File: src/rtl/fetch_hazard_controller.sv
// Fetch-stage sequencer for the 5-stage RISC-V pipeline.
// It takes ID/EX/MEM hazard information and the ID-stage branch compare,
// and from them drives the PC / IF-ID enables, the taken-branch flush and
// redirect, and the ID/EX bubble. It also handles debug halt and
// single-step, and keeps saturating stall/flush performance counters.
module fetch_hazard_controller #(
  parameter int unsigned CNT_W = 16
) (
  input  logic             clk,
  input  logic             reset,
  input  logic [4:0]       IF_ID_rs1,
  input  logic [4:0]       IF_ID_rs2,
  input  logic             ID_uses_rs2,
  input  logic             ID_branch,
  input  logic             br_eq,
  input  logic             ID_EX_reg_write,
  input  logic             ID_EX_mem_read,
  input  logic [4:0]       ID_EX_rd,
  input  logic             EX_MEM_mem_read,
  input  logic [4:0]       EX_MEM_rd,
  input  logic             halt_req,
  input  logic             step,
  input  logic             resume,
  output logic             pc_write,
  output logic             IF_ID_write,
  output logic             IF_flush,
  output logic             pc_src,
  output logic             ID_EX_bubble,
  output logic             halted,
  output logic [CNT_W-1:0] stall_count,
  output logic [CNT_W-1:0] flush_count
);

  localparam int unsigned REG_W  = 5;
  localparam int unsigned NEED_W = 2;

  typedef enum logic [1:0] {
    S_RUN   = 2'd0,
    S_STALL = 2'd1,
    S_HALT  = 2'd2,
    S_STEP  = 2'd3
  } state_e;

  state_e             state_q, state_d;
  logic [NEED_W-1:0]  scnt_q, scnt_d;
  logic               ret_halt_q, ret_halt_d;
  logic               halted_q;
  logic [CNT_W-1:0]   stall_count_q;
  logic [CNT_W-1:0]   flush_count_q;

  logic               m_ex;
  logic               m_mem;
  logic [NEED_W-1:0]  need;
  logic               stall_inc;
  logic               flush_inc;

  // Source-register match against EX and MEM destinations (x0 never matches)
  always_comb begin
    m_ex  = (ID_EX_rd != REG_W'(0)) &&
            ((ID_EX_rd == IF_ID_rs1) || (ID_uses_rs2 && (ID_EX_rd == IF_ID_rs2)));
    m_mem = (EX_MEM_rd != REG_W'(0)) &&
            ((EX_MEM_rd == IF_ID_rs1) || (EX_MEM_rd == IF_ID_rs2 && ID_uses_rs2));
  end

  // Stall cycles the ID instruction still needs; the first matching rule wins
  always_comb begin
    need = NEED_W'(0);
    if (ID_branch && ID_EX_mem_read && m_ex) begin
      need = NEED_W'(2);
    end else if (ID_branch && ID_EX_reg_write && m_ex) begin
      need = NEED_W'(1);
    end else if (ID_branch && EX_MEM_mem_read && m_mem) begin
      need = NEED_W'(1);
    end else if (!ID_branch && ID_EX_mem_read && m_ex) begin
      need = NEED_W'(1);
    end
  end

  // Next-state and fetch-control outputs; reset forces a flushing freeze
  always_comb begin
    state_d      = state_q;
    scnt_d       = scnt_q;
    ret_halt_d   = ret_halt_q;
    pc_write     = 1'b0;
    IF_ID_write  = 1'b0;
    IF_flush     = 1'b0;
    pc_src       = 1'b0;
    ID_EX_bubble = 1'b1;

    case (state_q)
      S_RUN, S_STEP: begin
        if (need != NEED_W'(0)) begin
          // A stepped hazard consumes the step; a 2-cycle one returns to HALT
          scnt_d = need - NEED_W'(1);
          if (need == NEED_W'(2)) begin
            state_d    = S_STALL;
            ret_halt_d = (state_q == S_STEP);
          end else begin
            state_d = (state_q == S_STEP) ? S_HALT : S_RUN;
          end
        end else begin
          pc_write     = 1'b1;
          IF_ID_write  = 1'b1;
          ID_EX_bubble = 1'b0;
          if (ID_branch && br_eq) begin
            pc_src   = 1'b1;
            IF_flush = 1'b1;
          end
          if (state_q == S_STEP || halt_req) begin
            state_d = S_HALT;
          end
        end
      end

      S_STALL: begin
        if (scnt_q != NEED_W'(0)) begin
          scnt_d = scnt_q - NEED_W'(1);
        end
        state_d    = ret_halt_q ? S_HALT : S_RUN;
        ret_halt_d = 1'b0;
      end

      S_HALT: begin
        if (resume) begin
          state_d = S_RUN;
        end else if (step) begin
          state_d = S_STEP;
        end
      end

      default: begin
        state_d = S_RUN;
      end
    endcase

    if (reset) begin
      pc_write     = 1'b0;
      IF_ID_write  = 1'b0;
      IF_flush     = 1'b1;
      pc_src       = 1'b0;
      ID_EX_bubble = 1'b1;
    end
  end

  // Counter increment qualifiers (HALT and reset cycles are not counted)
  always_comb begin
    stall_inc = !reset && (state_q != S_HALT) && !pc_write;
    flush_inc = !reset && pc_src;
  end

  // State, stall sequencing and halt status registers
  always_ff @(posedge clk) begin
    if (reset) begin
      state_q    <= S_RUN;
      scnt_q     <= NEED_W'(0);
      ret_halt_q <= 1'b0;
      halted_q   <= 1'b0;
    end else begin
      state_q    <= state_d;
      scnt_q     <= scnt_d;
      ret_halt_q <= ret_halt_d;
      halted_q   <= (state_d == S_HALT);
    end
  end

  // Saturating performance counters
  always_ff @(posedge clk) begin
    if (reset) begin
      stall_count_q <= CNT_W'(0);
      flush_count_q <= CNT_W'(0);
    end else begin
      if (stall_inc && (stall_count_q != {CNT_W{1'b1}})) begin
        stall_count_q <= stall_count_q + CNT_W'(1);
      end
      if (flush_inc && (flush_count_q != {CNT_W{1'b1}})) begin
        flush_count_q <= flush_count_q + CNT_W'(1);
      end
    end
  end

  assign halted      = halted_q;
  assign stall_count = stall_count_q;
  assign flush_count = flush_count_q;

endmodule

File: config.mk
export PLATFORM = asap7
export DESIGN_NAME = fetch_hazard_controller
export DESIGN_NICKNAME = d
export VERILOG_FILES = /design/src/rtl/fetch_hazard_controller.sv
export SDC_FILE = /design/constraint.sdc
export NUM_CORES = 1
export LEC_CHECK = 0
export BUFFER_PORTS_ARGS = -buffer_cell BUFx4_ASAP7_75t_R
export CORE_ASPECT_RATIO = 1.25
export CORE_MARGIN = 1.2
export CORE_UTILIZATION = 55
export CORNER = TC
export DETAILED_ROUTE_END_ITERATION = 8
export PLACE_DENSITY = 0.9
export SYNTH_ARGS = -nofsm -noshare
export SYNTH_HDL_FRONTEND = slang
export SYNTH_SLANG_ARGS = --single-unit
export TNS_END_PERCENT = 1
File: constraint.sdc
# times in ps, capacitances in fF
create_clock -name clk -period 410 [get_ports clk]
set_clock_uncertainty 5 [all_clocks]
set_input_delay 20.5 -clock clk [delete_from_list [all_inputs] [get_ports clk]]
set_output_delay 20.5 -clock clk [all_outputs]
set_load 5 [all_outputs]
## After elaboration in Yosys (flattened, before gate mapping)

Cells that the tools add are included.

- Flip-flop bits (word level): 36
- Bits of input ports: 31
- Logic and storage cells: 78

- Add/subtract/negate cells: 2
- Equality and inequality tests: 14
- Reductions and logical operators: 31
- Mux-type cells: 26

Operators by type and width:

| cell | count |
|---|---|
| adder 16 x 1 -> 16 bit, second input constant | 2 |
| inequality test 16 bit, second input constant | 2 |
| equality test 5 bit | 4 |
| logical AND 1 bit | 18 |
| two-way mux 1 bit | 16 |
| two-way mux 2 bit | 8 |
| nonzero test 5 bit | 2 |
| equality test 2 bit, second input constant | 4 |
| inequality test 2 bit, second input constant | 3 |
| one-hot mux 2 bit (3 select lines) | 1 |
| nonzero test 2 bit | 2 |
| logical NOT 1 bit | 3 |
| logical OR 1 bit | 3 |
| AND reduction 3 bit | 1 |
| equality test 2 x 1 -> 1 bit, second input constant | 1 |
| logical NOT 2 bit | 1 |
| one-hot mux 1 bit (2 select lines) | 1 |
| OR reduction 2 bit | 1 |

## Logic depth before layout (Yosys ltp)

Gate-level depths: netlist (run 1).

- Depth in word-level cells: 16
- Mapped depth: 8
- Gate-level depth less buffers: 7

## Least setup slack after synthesis (run 1)

OpenSTA, ideal clock, no wires.

- Kind: reg2reg
- Start: register stall_count_q[3] (netlist: stall_count[3])
- End: register stall_count_q[6] (netlist: stall_count[6])
- Buffers on the path: 1
- Cell stages (with the launch flop): 9
- Required time: 384.8 ps
- Clock period less this slack: 385.9 ps
- Setup slack: 24.1 ps
- Arrival: 360.8 ps
- Library setup time: 20.2 ps
- Cell sequence: DFFHQNx1 OR3x1 OR4x1 OR5x1 OAI21x1 AOI211x1 BUFx6f NAND3x2 AND3x2

- Cells in the longest elaborated chain, start to end: 2

RTL lines:

| element | line | RTL |
|---|---|---|
| start: declaration | 48 | `logic [CNT_W-1:0] stall_count_q;` |
| start signal: assignment | 173 | `stall_count_q <= stall_count_q + CNT_W'(1);` |
| branches (longest 2 deep; another with adder 16 x 1 -> 16 bit) | -- |  |

Parallel ways; which one is timed is not known.
A chain may end at the register's enable or synchronous reset.

## Final worst setup path (run 1)

Same ends and word-level chain as after synthesis.

==> flow_summary.ini, run 1 <==
[floorplan]
number_of_core_rows = 32
dieArea_um2 = 109
ioPinCount = 69
core_area_um2 = 61.6
start_util = 0.574
die_height_um = 11.4
die_w_um = 9.57

[layout]
nets = 399
mostFrequentLayoutCell = BUFx4_ASAP7_75t_R
finish.utilization = 0.723
antennaDiodeCount = 0
syn2layout_area_growth_pct = 26.0
final_layout_size_suffix_gt1_frac = 0.374
most-common-layout-cells = BUFx4_ASAP7_75t_R (68), INVx1_ASAP7_75t_R (54), DFFHQNx1_ASAP7_75t_R (36)

[global_routing]
track_usage = 0.0833
first_global_vias = 2781
grt_first_pass_wirelength_mm = 1.18
overflow_left_after_global_routing = 0
grt_max_degree = 25

[sta]
timing.slew.headroom = 0.640
grt_setup_unrepaired = false
setup_ws_ps = 11.9
fmax_mhz = 2510
tightestPinTransition_ps = 115
number_of_endpoints_failing_setup_at_the_final_stage = 0
share_of_the_clock_period_used_by_the_worst_path_after_layout = 0.971
min_period_ps = 398
final.setup.tns_ps = 0
finalHoldWorstSlack_ps = 6.48
drv_slew = 0
finalHoldViolCount = 0

[logic_synthesis]
synthesis.instances = 298
syn_nets = 329
syn-cell-area_um2 = 35.4
synth_warnings = 1
synth-xor-area-share = 0.0907
avgSynthCellArea_um2 = 0.119
yosysTopAreaCell = DFFHQNx1_ASAP7_75t_R
synth_top_area_share = 0.297
synth_simple_gate_area_frac = 0.329
synth_top_cells_by_area = DFFHQNx1_ASAP7_75t_R (30%), XNOR2x2_ASAP7_75t_R (9.1%), INVx1_ASAP7_75t_R (6.7%), AO21x1_ASAP7_75t_R (6.4%), OR4x1_ASAP7_75t_R (5.5%)
synth_seq_area_share = 0.297
largest_family_of_logic_cells_by_synthesized_area = simple AND/OR/NAND/NOR gates
synthesized_area_fraction_occupied_by_adder_cells = 0
synth_compound_area_frac = 0.188
synth_seq_cells = 36
synth_cell_type_count = 30

[pwr]
ir_drop_v = 0.00173
power_per_cell_area_mw_per_mm2 = 5000
power.leakage_nw = 42.8
report.power.total_mw = 0.223

[clock_network]
cts_sinks = 36
h-tree-depth = 2
total_cts_buffers = 5
cts_tree = done
clk-insertion-delay-late_ps = 53
post_cts_resized = 0
ctsRootBufferMaster = BUFx2_ASAP7_75t_R
ctsLongestPathBuffers = 2
clk_pin_slew_worst_paths_ps = 36

[worst_setup_path]
worst_setup_path_startpoint = stall_count[3]$_SDFFE_PP0P_
crit_chain = OR3x1 > OR4x1 > OR5x1 > OAI21x1 > AOI211x1 > BUFx3 > NAND3x2 > AND3x2
worstPathRequired_ps = 444
critical_path.slowest_cell = DFFHQNx1_ASAP7_75t_R
critical_path.reg2reg.endpoint = stall_count[6]$_SDFFE_PP0P_
startpoint_type = register
r2r_slack_ps = 12
critical_path.reg2reg.startpoint = stall_count[3]$_SDFFE_PP0P_
critical_path.max_stage_delay_ps = 69
timing.setup.critical_path_class = reg2reg
worst_setup_path_end_kind = register
critPathMaxFanout = 17
cp.arrival_ps = 432
r2r_cells = 8

[routing]
detailedRoute.firstIterationViolations = 54
drtPass1Iterations = 3
detailroute.via_count = 2842
vias_per_cell = 6.56
postRouteWirelength_um = 709
routed_length_per_placed_instance_um = 1.64
antenna_violating_nets_post_route = 0
drt_drc_violations_left = 0

[hold_path]
timing.hold.worst_endpoint = state_q[0]$_SDFF_PP0_
worst_hold_path_type = in2reg
min-delay-start = resume
hold_depth = 4

[placed_design]
place_congestion = 0.530
place_worst_setup_slack_ps = 14.9
detailed_place_hpwl_um = 564
portBuffers = 68

[flow_run]
max_cap_violations = 0

[outcome]
outcome = finished clean
-- worst max path at each step --
stage                                  end  slack (ps)  depth (start not counted)
2_1_floorplan  stall_count[6]$_SDFFE_PP0P_          24                          8
3_3_place_gp   stall_count[6]$_SDFFE_PP0P_          22                          8
3_5_place_dp   stall_count[6]$_SDFFE_PP0P_          15                          8
4_1_cts        stall_count[6]$_SDFFE_PP0P_          11                          8
5_1_grt        flush_count[0]$_SDFFE_PP0P_           2                          7
6_report       stall_count[6]$_SDFFE_PP0P_          12                          8
-- flip-flops by register name (all words and copies together) (netlist names) --
| signal | count |
|---|---|
| ret_halt_q | 1 |
| flush_count | 16 |
| stall_count | 16 |
| halted | 1 |
| state_q | 2 |
-- critical path: cells and delay by family, from the launching register on --
kind                   cells  cell delay (ps)
AOI/OAI and AO/OA          2               51
buffers and inverters      1               40
DFF                        1               69
and+or+nand+nor            5              216
-- cells in the mapped netlist --
cell type / count
OA21x2_ASAP7_75t_R: 3
OR3x1_ASAP7_75t_R: 15
AOI21x1_ASAP7_75t_R: 10
DFFHQNx1_ASAP7_75t_R: 36
AND4x1_ASAP7_75t_R: 4
AOI221x1_ASAP7_75t_R: 1
OR4x1_ASAP7_75t_R: 19
AND3x1_ASAP7_75t_R: 12
AO221x1_ASAP7_75t_R: 1
BUFx2_ASAP7_75t_R: 12
INVx1_ASAP7_75t_R: 54
AND5x1_ASAP7_75t_R: 12
NOR3x1_ASAP7_75t_R: 1
AND3x2_ASAP7_75t_R: 2
BUFx6f_ASAP7_75t_R: 1
AO32x1_ASAP7_75t_R: 2
AO21x1_ASAP7_75t_R: 26
OR5x1_ASAP7_75t_R: 5
OA211x2_ASAP7_75t_R: 4
OA33x2_ASAP7_75t_R: 1
AOI211x1_ASAP7_75t_R: 3
AO31x2_ASAP7_75t_R: 3
NAND2x1_ASAP7_75t_R: 10
NOR2x1_ASAP7_75t_R: 15
AND2x2_ASAP7_75t_R: 11
OAI21x1_ASAP7_75t_R: 4
OR2x2_ASAP7_75t_R: 8
NAND3x1_ASAP7_75t_R: 1
NAND3x2_ASAP7_75t_R: 2
XNOR2x2_ASAP7_75t_R: 20
-- layer usage --
metal	GRT usage	routed length, um
M2	0.155	231
M3	0.180	358
M4	0.0405	90
M5	0.0290	28
M6	0	0
M7	0	0
-- timing repair --
action | CTS | global route
hold buffers | 1 | 0
endpoints found under the hold margin | 2 | 0
setup endpoints to repair | 0 | 2
setup buffers | 0 | 1
-- final cells by class --
type	count	area [um2]
Clock inverter	1	0.0729
Fill cell	322	17.0
Timing Repair Buffer	76	7.63
Multi-Input combinational cell	195	21.5
Inverter	54	2.36
Sequential cell	36	10.5
Clock buffer	7	0.642
Tap cell	64	1.87
-- where the power goes --
part	total (mW)	switching, mW	internal (mW)	leakage (nW)
registers	0.107	0.00166	0.105	7.90
clock network	0.0607	0.0347	0.0260	0.793
logic	0.0552	0.0288	0.0264	34.1
total	0.223	0.0652	0.158	42.8
-- stage by stage --
stage	instances	cell area, um2
after CTS	432	44.5
after global placement	423	43.7
after floorplan	298	35.4
after detailed placement	423	43.7
after global routing	433	44.6
final	433	44.6
-- cell families (layout without fill, tap and decap cells) --
| group | count (synthesis) | in the layout |
|---|---|---|
| xor+xnor | 20 | 20 |
| buf+inv | 67 | 138 |
| simple gates | 117 | 117 |
| flops | 36 | 36 |
| compound gates | 58 | 58 |
Power figures use the tool's default switching activity.
==> run 2: changes to the inputs <==
--- a/config.mk
+++ b/config.mk
@@ -5,13 +5,13 @@
 export SDC_FILE = /design/constraint.sdc
 export NUM_CORES = 1
 export LEC_CHECK = 0
-export BUFFER_PORTS_ARGS = -buffer_cell BUFx4_ASAP7_75t_R
 export CORE_ASPECT_RATIO = 1.25
 export CORE_MARGIN = 1.2
-export CORE_UTILIZATION = 55
+export CORE_UTILIZATION = 63
 export CORNER = TC
 export DETAILED_ROUTE_END_ITERATION = 8
-export PLACE_DENSITY = 0.9
+export DONT_BUFFER_PORTS = 1
+export PLACE_DENSITY = 0.88
 export SYNTH_ARGS = -nofsm -noshare
 export SYNTH_HDL_FRONTEND = slang
 export SYNTH_SLANG_ARGS = --single-unit
==> run 2 against run 1 <==
Combinational power shrank 25%. Sequential power about the same. Via count decreased by 6.1%. Largest power group unchanged. Critical endpoint is now stall_count[12]$_SDFFE_PP0P_. Non-clock buffer count shrank 66. Worst hold slack got worse by 4.5 ps. Final cell count shrank 16%. Critical path type unchanged.
==> flow_summary.ini, run 2 (synthesis results as in run 1) <==
[routing]
antenna_violating_nets_post_route = 0
top_layer_used = M5
wl_m2_um = 212
wl_m3_um = 351
detailedRoute.firstIterationViolations = 57
drtPass1Iterations = 2
m4_wirelength_um = 92
routed_length_per_placed_instance_um = 1.89
postRouteWirelength_um = 686
drt_drc_violations_left = 0
detailroute.via_count = 2668
vias_per_cell = 7.35

[sta]
drv_slew = 0
final.setup.tns_ps = 0
fmax_mhz = 2550
min_period_ps = 392
finalHoldViolCount = 0
timing.slew.headroom = 0.585
finalHoldWorstSlack_ps = 1.99
grt_setup_unrepaired = false
number_of_endpoints_failing_setup_at_the_final_stage = 0
share_of_the_clock_period_used_by_the_worst_path_after_layout = 0.955
tightestPinTransition_ps = 133

[worst_setup_path]
r2r_slack_ps = 18
crit_chain = OR3x1 > OR4x1 > OR5x1 > OAI21x1 > AOI211x1 > BUFx3 > NAND3x2 > AND3x2
critical_path.reg2reg.endpoint = stall_count[12]$_SDFFE_PP0P_
worst_setup_path_end_kind = register
cp.arrival_ps = 427
startpoint_type = register
critical_path.max_stage_delay_ps = 71
critical_path.slowest_cell = DFFHQNx1_ASAP7_75t_R
timing.setup.critical_path_class = reg2reg
critical_path.reg2reg.startpoint = stall_count[0]$_SDFFE_PP0P_
path_delay_family = simple AND/OR/NAND/NOR gates
critPathMaxFanout = 17
critPathBufInv = 1
worstPathRequired_ps = 446
r2r_cells = 8

[hold_path]
min-delay-start = resume
hold_depth = 4
worst_hold_path_type = in2reg
timing.hold.worst_endpoint = state_q[0]$_SDFF_PP0_

[pwr]
ir_drop_v = 0.00139
power_per_cell_area_mw_per_mm2 = 5480
power.leakage_nw = 31.0

[layout]
syn2layout_area_growth_pct = 6.27
most-common-layout-cells = INVx1_ASAP7_75t_R (54), DFFHQNx1_ASAP7_75t_R (36), AO21x1_ASAP7_75t_R (26)
mostFrequentLayoutCell = INVx1_ASAP7_75t_R
nets = 333
antennaDiodeCount = 0
final_layout_size_suffix_gt1_frac = 0.238

[clock_network]
cts_hold_buffers = 4
total_cts_buffers = 5
cts_tree = done
ctsLongestPathBuffers = 2
postCtsSetupRepairBufs = 0
cts_sinks = 36
post_cts_resized = 0
clk_pin_slew_worst_paths_ps = 34
h-tree-depth = 2
clk-insertion-delay-late_ps = 53
ctsRootBufferMaster = BUFx2_ASAP7_75t_R

[floorplan]
die_w_um = 9.10
start_util = 0.657
number_of_core_rows = 30
ioPinCount = 69
die_height_um = 10.8
core_area_um2 = 53.8
dieArea_um2 = 98.1

[global_routing]
first_global_vias = 2484
overflow_left_after_global_routing = 0
grt_max_degree = 24
grt_first_pass_wirelength_mm = 1.10
track_usage = 0.0874

[outcome]
outcome = finished clean

[flow_run]
max_cap_violations = 0

[placed_design]
place_congestion = 0.556
detailed_place_hpwl_um = 530
portBuffers = 0
-- run 2: changes by cell type in the layout (fill, tap and decap cells not counted) --
cell / before / now
BUFx2_ASAP7_75t_R: 7 / 9
BUFx3_ASAP7_75t_R: 7 / 6
BUFx4f_ASAP7_75t_R: 0 / 2
BUFx4_ASAP7_75t_R: 68 / 0
BUFx10_ASAP7_75t_R: 1 / 0
-- run 2: through the flow --
stage / std cells / power (mW) / utilization / area [um2] / setup slack, ps
finish: 363 / 0.206 / 0.699 / 37.6 / 18.5
global route: 363 / 0.210 / 0.699 / 37.6 / 4.74
CTS: 363 / 0.206 / 0.699 / 37.6 / 19.9
detailed placement: 351 / 0.151 / 0.681 / 36.6 / 20.9
global placement: 351 / 0.150 / 0.681 / 36.6 / 25.6
floorplan: 298 / 0.150 / - / 35.4 / 24.1
-- run 2: final cells by class --
type | instances | area, um2
multi-input cells | 195 | 21.5
fillers | 299 | 16.2
flip-flops and latches | 36 | 10.5
inverters | 54 | 2.36
well taps | 60 | 1.75
repair buffers | 10 | 0.816
clock buffers | 7 | 0.598
clock inverters | 1 | 0.0729
-- run 2: worst reg2reg max path, stage by stage, from the launching register on --
cell                  delay [ps]
DFFHQNx1_ASAP7_75t_R          71
OR3x1_ASAP7_75t_R             38
OR4x1_ASAP7_75t_R             47
OR5x1_ASAP7_75t_R             66
OAI21x1_ASAP7_75t_R           34
AOI211x1_ASAP7_75t_R          18
BUFx3_ASAP7_75t_R             41
NAND3x2_ASAP7_75t_R           30
AND3x2_ASAP7_75t_R            31
-- run 2: worst max path at each step --
stage | from | end | cells past startpoint
floorplan | stall_count[3]$_SDFFE_PP0P_ | stall_count[6]$_SDFFE_PP0P_ | 8
global placement | stall_count[2]$_SDFFE_PP0P_ | stall_count[6]$_SDFFE_PP0P_ | 8
detailed placement | stall_count[0]$_SDFFE_PP0P_ | stall_count[6]$_SDFFE_PP0P_ | 8
CTS | stall_count[0]$_SDFFE_PP0P_ | stall_count[12]$_SDFFE_PP0P_ | 8
global route | stall_count[2]$_SDFFE_PP0P_ | stall_count[12]$_SDFFE_PP0P_ | 8
finish | stall_count[0]$_SDFFE_PP0P_ | stall_count[12]$_SDFFE_PP0P_ | 8
-- run 2: layer usage --
layer / vias up / track usage
M7: - / 0
M4: 37 / 0.0449
M2: 1417 / 0.170
M5: 0 / 0.0272
M6: 0 / 0
M3: 173 / 0.183
M1: 1041 / -
-- run 2: report_power, final --
part / switching, mW / internal (mW) / total [mW]
sequential: 0.00181 / 0.105 / 0.107
combinational: 0.0247 / 0.0168 / 0.0415
clock: 0.0353 / 0.0223 / 0.0575
==> run 3: changes to the inputs <==
--- a/config.mk
+++ b/config.mk
@@ -12,6 +12,7 @@
 export DETAILED_ROUTE_END_ITERATION = 8
 export DONT_BUFFER_PORTS = 1
 export PLACE_DENSITY = 0.88
+export RECOVER_POWER = 100
 export SYNTH_ARGS = -nofsm -noshare
 export SYNTH_HDL_FRONTEND = slang
 export SYNTH_SLANG_ARGS = --single-unit
==> run 3 against run 2 <==
Power is essentially flat. Combinational power is essentially flat. Global-route usage is the same. Die area is the same. Setup slack lost 0.078 ps. Routed wire length shrank 0.29%. Sequential power is essentially flat. Via count shrank 0.45%. Final cell count is the same. Clock power is essentially flat. Critical endpoint unchanged.
==> flow_summary.ini, run 3 (synthesis results as in run 1) <==
[layout]
final_layout_size_suffix_gt1_frac = 0.238
mostFrequentLayoutCell = INVx1_ASAP7_75t_R
final_cells = 363
fillCellCount = 302
antennaDiodeCount = 0
syn2layout_area_growth_pct = 6.14
ff_latch_area_um2 = 10.5
nets = 333
multiInputGateArea_um2 = 21.5
most-common-layout-cells = INVx1_ASAP7_75t_R (54), DFFHQNx1_ASAP7_75t_R (36), AO21x1_ASAP7_75t_R (26)

[floorplan]
ioPinCount = 69
core_area_um2 = 53.8
die_w_um = 9.10
number_of_core_rows = 30
die_height_um = 10.8
start_util = 0.657
dieArea_um2 = 98.1

[routing]
detailedRoute.firstIterationViolations = 53
postRouteWirelength_um = 684
drt_drc_violations_left = 0
vias_per_cell = 7.32
detailroute.via_count = 2656
routed_length_per_placed_instance_um = 1.88
antenna_violating_nets_post_route = 0
drtPass1Iterations = 2

[worst_setup_path]
worstPathRequired_ps = 446
cp.arrival_ps = 427
worst_setup_path_end_kind = register
r2r_cells = 8
startpoint_type = register
critical_path.reg2reg.startpoint = stall_count[2]$_SDFFE_PP0P_
timing.setup.critical_path_class = reg2reg
worst_setup_path_startpoint = stall_count[2]$_SDFFE_PP0P_
critPathMaxFanout = 17

[clock_network]
cts_sinks = 36
total_cts_buffers = 5
ctsLongestPathBuffers = 2
clk-insertion-delay-late_ps = 53
ctsRootBufferMaster = BUFx2_ASAP7_75t_R
cts_tree = done
clk_pin_slew_worst_paths_ps = 34
post_cts_resized = 0
h-tree-depth = 2

[outcome]
outcome = finished clean

[flow_run]
max_cap_violations = 0

[sta]
fmax_mhz = 2550
tightestPinTransition_ps = 133
finalHoldViolCount = 0
final.setup.tns_ps = 0
min_period_ps = 392
drv_slew = 0
number_of_endpoints_failing_setup_at_the_final_stage = 0
share_of_the_clock_period_used_by_the_worst_path_after_layout = 0.955
timing.slew.headroom = 0.584
grt_setup_unrepaired = false

[pwr]
power.leakage_nw = 30.7
ir_drop_v = 0.00139
power_per_cell_area_mw_per_mm2 = 5490
report.power.total_mw = 0.206

[global_routing]
grt_first_pass_wirelength_mm = 1.10
first_global_vias = 2484
overflow_left_after_global_routing = 0
grt_max_degree = 24
track_usage = 0.0874

[hold_path]
hold_depth = 4
worst_hold_path_type = in2reg
min-delay-start = resume

[placed_design]
place_congestion = 0.556
detailed_place_hpwl_um = 530
portBuffers = 0
placedCellCount = 351
-- run 3: final timing paths --
path,to,slack (ps)
worst max-delay path,stall_count[12]$_SDFFE_PP0P_,18
worst min-delay path,state_q[0]$_SDFF_PP0_,2
worst max register to register,stall_count[12]$_SDFFE_PP0P_,18
worst min register to register,stall_count[7]$_SDFFE_PP0P_,50
-- run 3: where the power goes --
group	total, mW	internal (mW)	switching, mW	leakage [nW]
clock	0.0575	0.0223	0.0352	0.691
sequential	0.107	0.105	0.00181	7.90
combinational	0.0414	0.0168	0.0247	22.2
-- run 3: layout make-up --
type,instances,share of cell area
Clock buffer,7,0.0159
Clock inverter,1,0.00194
Inverter,54,0.0629
Multi-Input combinational cell,195,0.572
Sequential cell,36,0.280
Tap cell,60,0.0466
Timing Repair Buffer,10,0.0206
-- run 3: timing repair --
action | in CTS | in global routing
setup endpoints to repair | 0 | 0
hold buffers | 4 | 0
hold endpoints to repair | 27 | 0
setup buffers | 0 | 0
-- run 3: stage by stage --
stage                     setup slack (ps)   util  area [um2]  hold slack, ps
final                                 18.4  0.698        37.5            2.00
after global routing                  4.74  0.698        37.5            2.33
after CTS                             19.9  0.699        37.6           0.794
after detailed placement              20.9  0.681        36.6            13.5
after global placement                25.6  0.681        36.6            13.8
after floorplan                       24.1      -        35.4            36.0
-- run 3: metal layers --
metal,routed length (um),up-vias,GRT usage
M1,-,1041,-
M2,209,1403,0.170
M3,350,175,0.183
M4,94,37,0.0449
M5,29,0,0.0272
M6,0,0,0
M7,0,-,0
-- run 3: worst max-delay path: stages, from the launching register on --
cell                  delay (ps)
DFFHQNx1_ASAP7_75t_R          67
OR3x1_ASAP7_75t_R             41
OR4x1_ASAP7_75t_R             47
OR5x1_ASAP7_75t_R             66
OAI21x1_ASAP7_75t_R           34
AOI211x1_ASAP7_75t_R          18
BUFx3_ASAP7_75t_R             41
NAND3x2_ASAP7_75t_R           29
AND3x2_ASAP7_75t_R            31
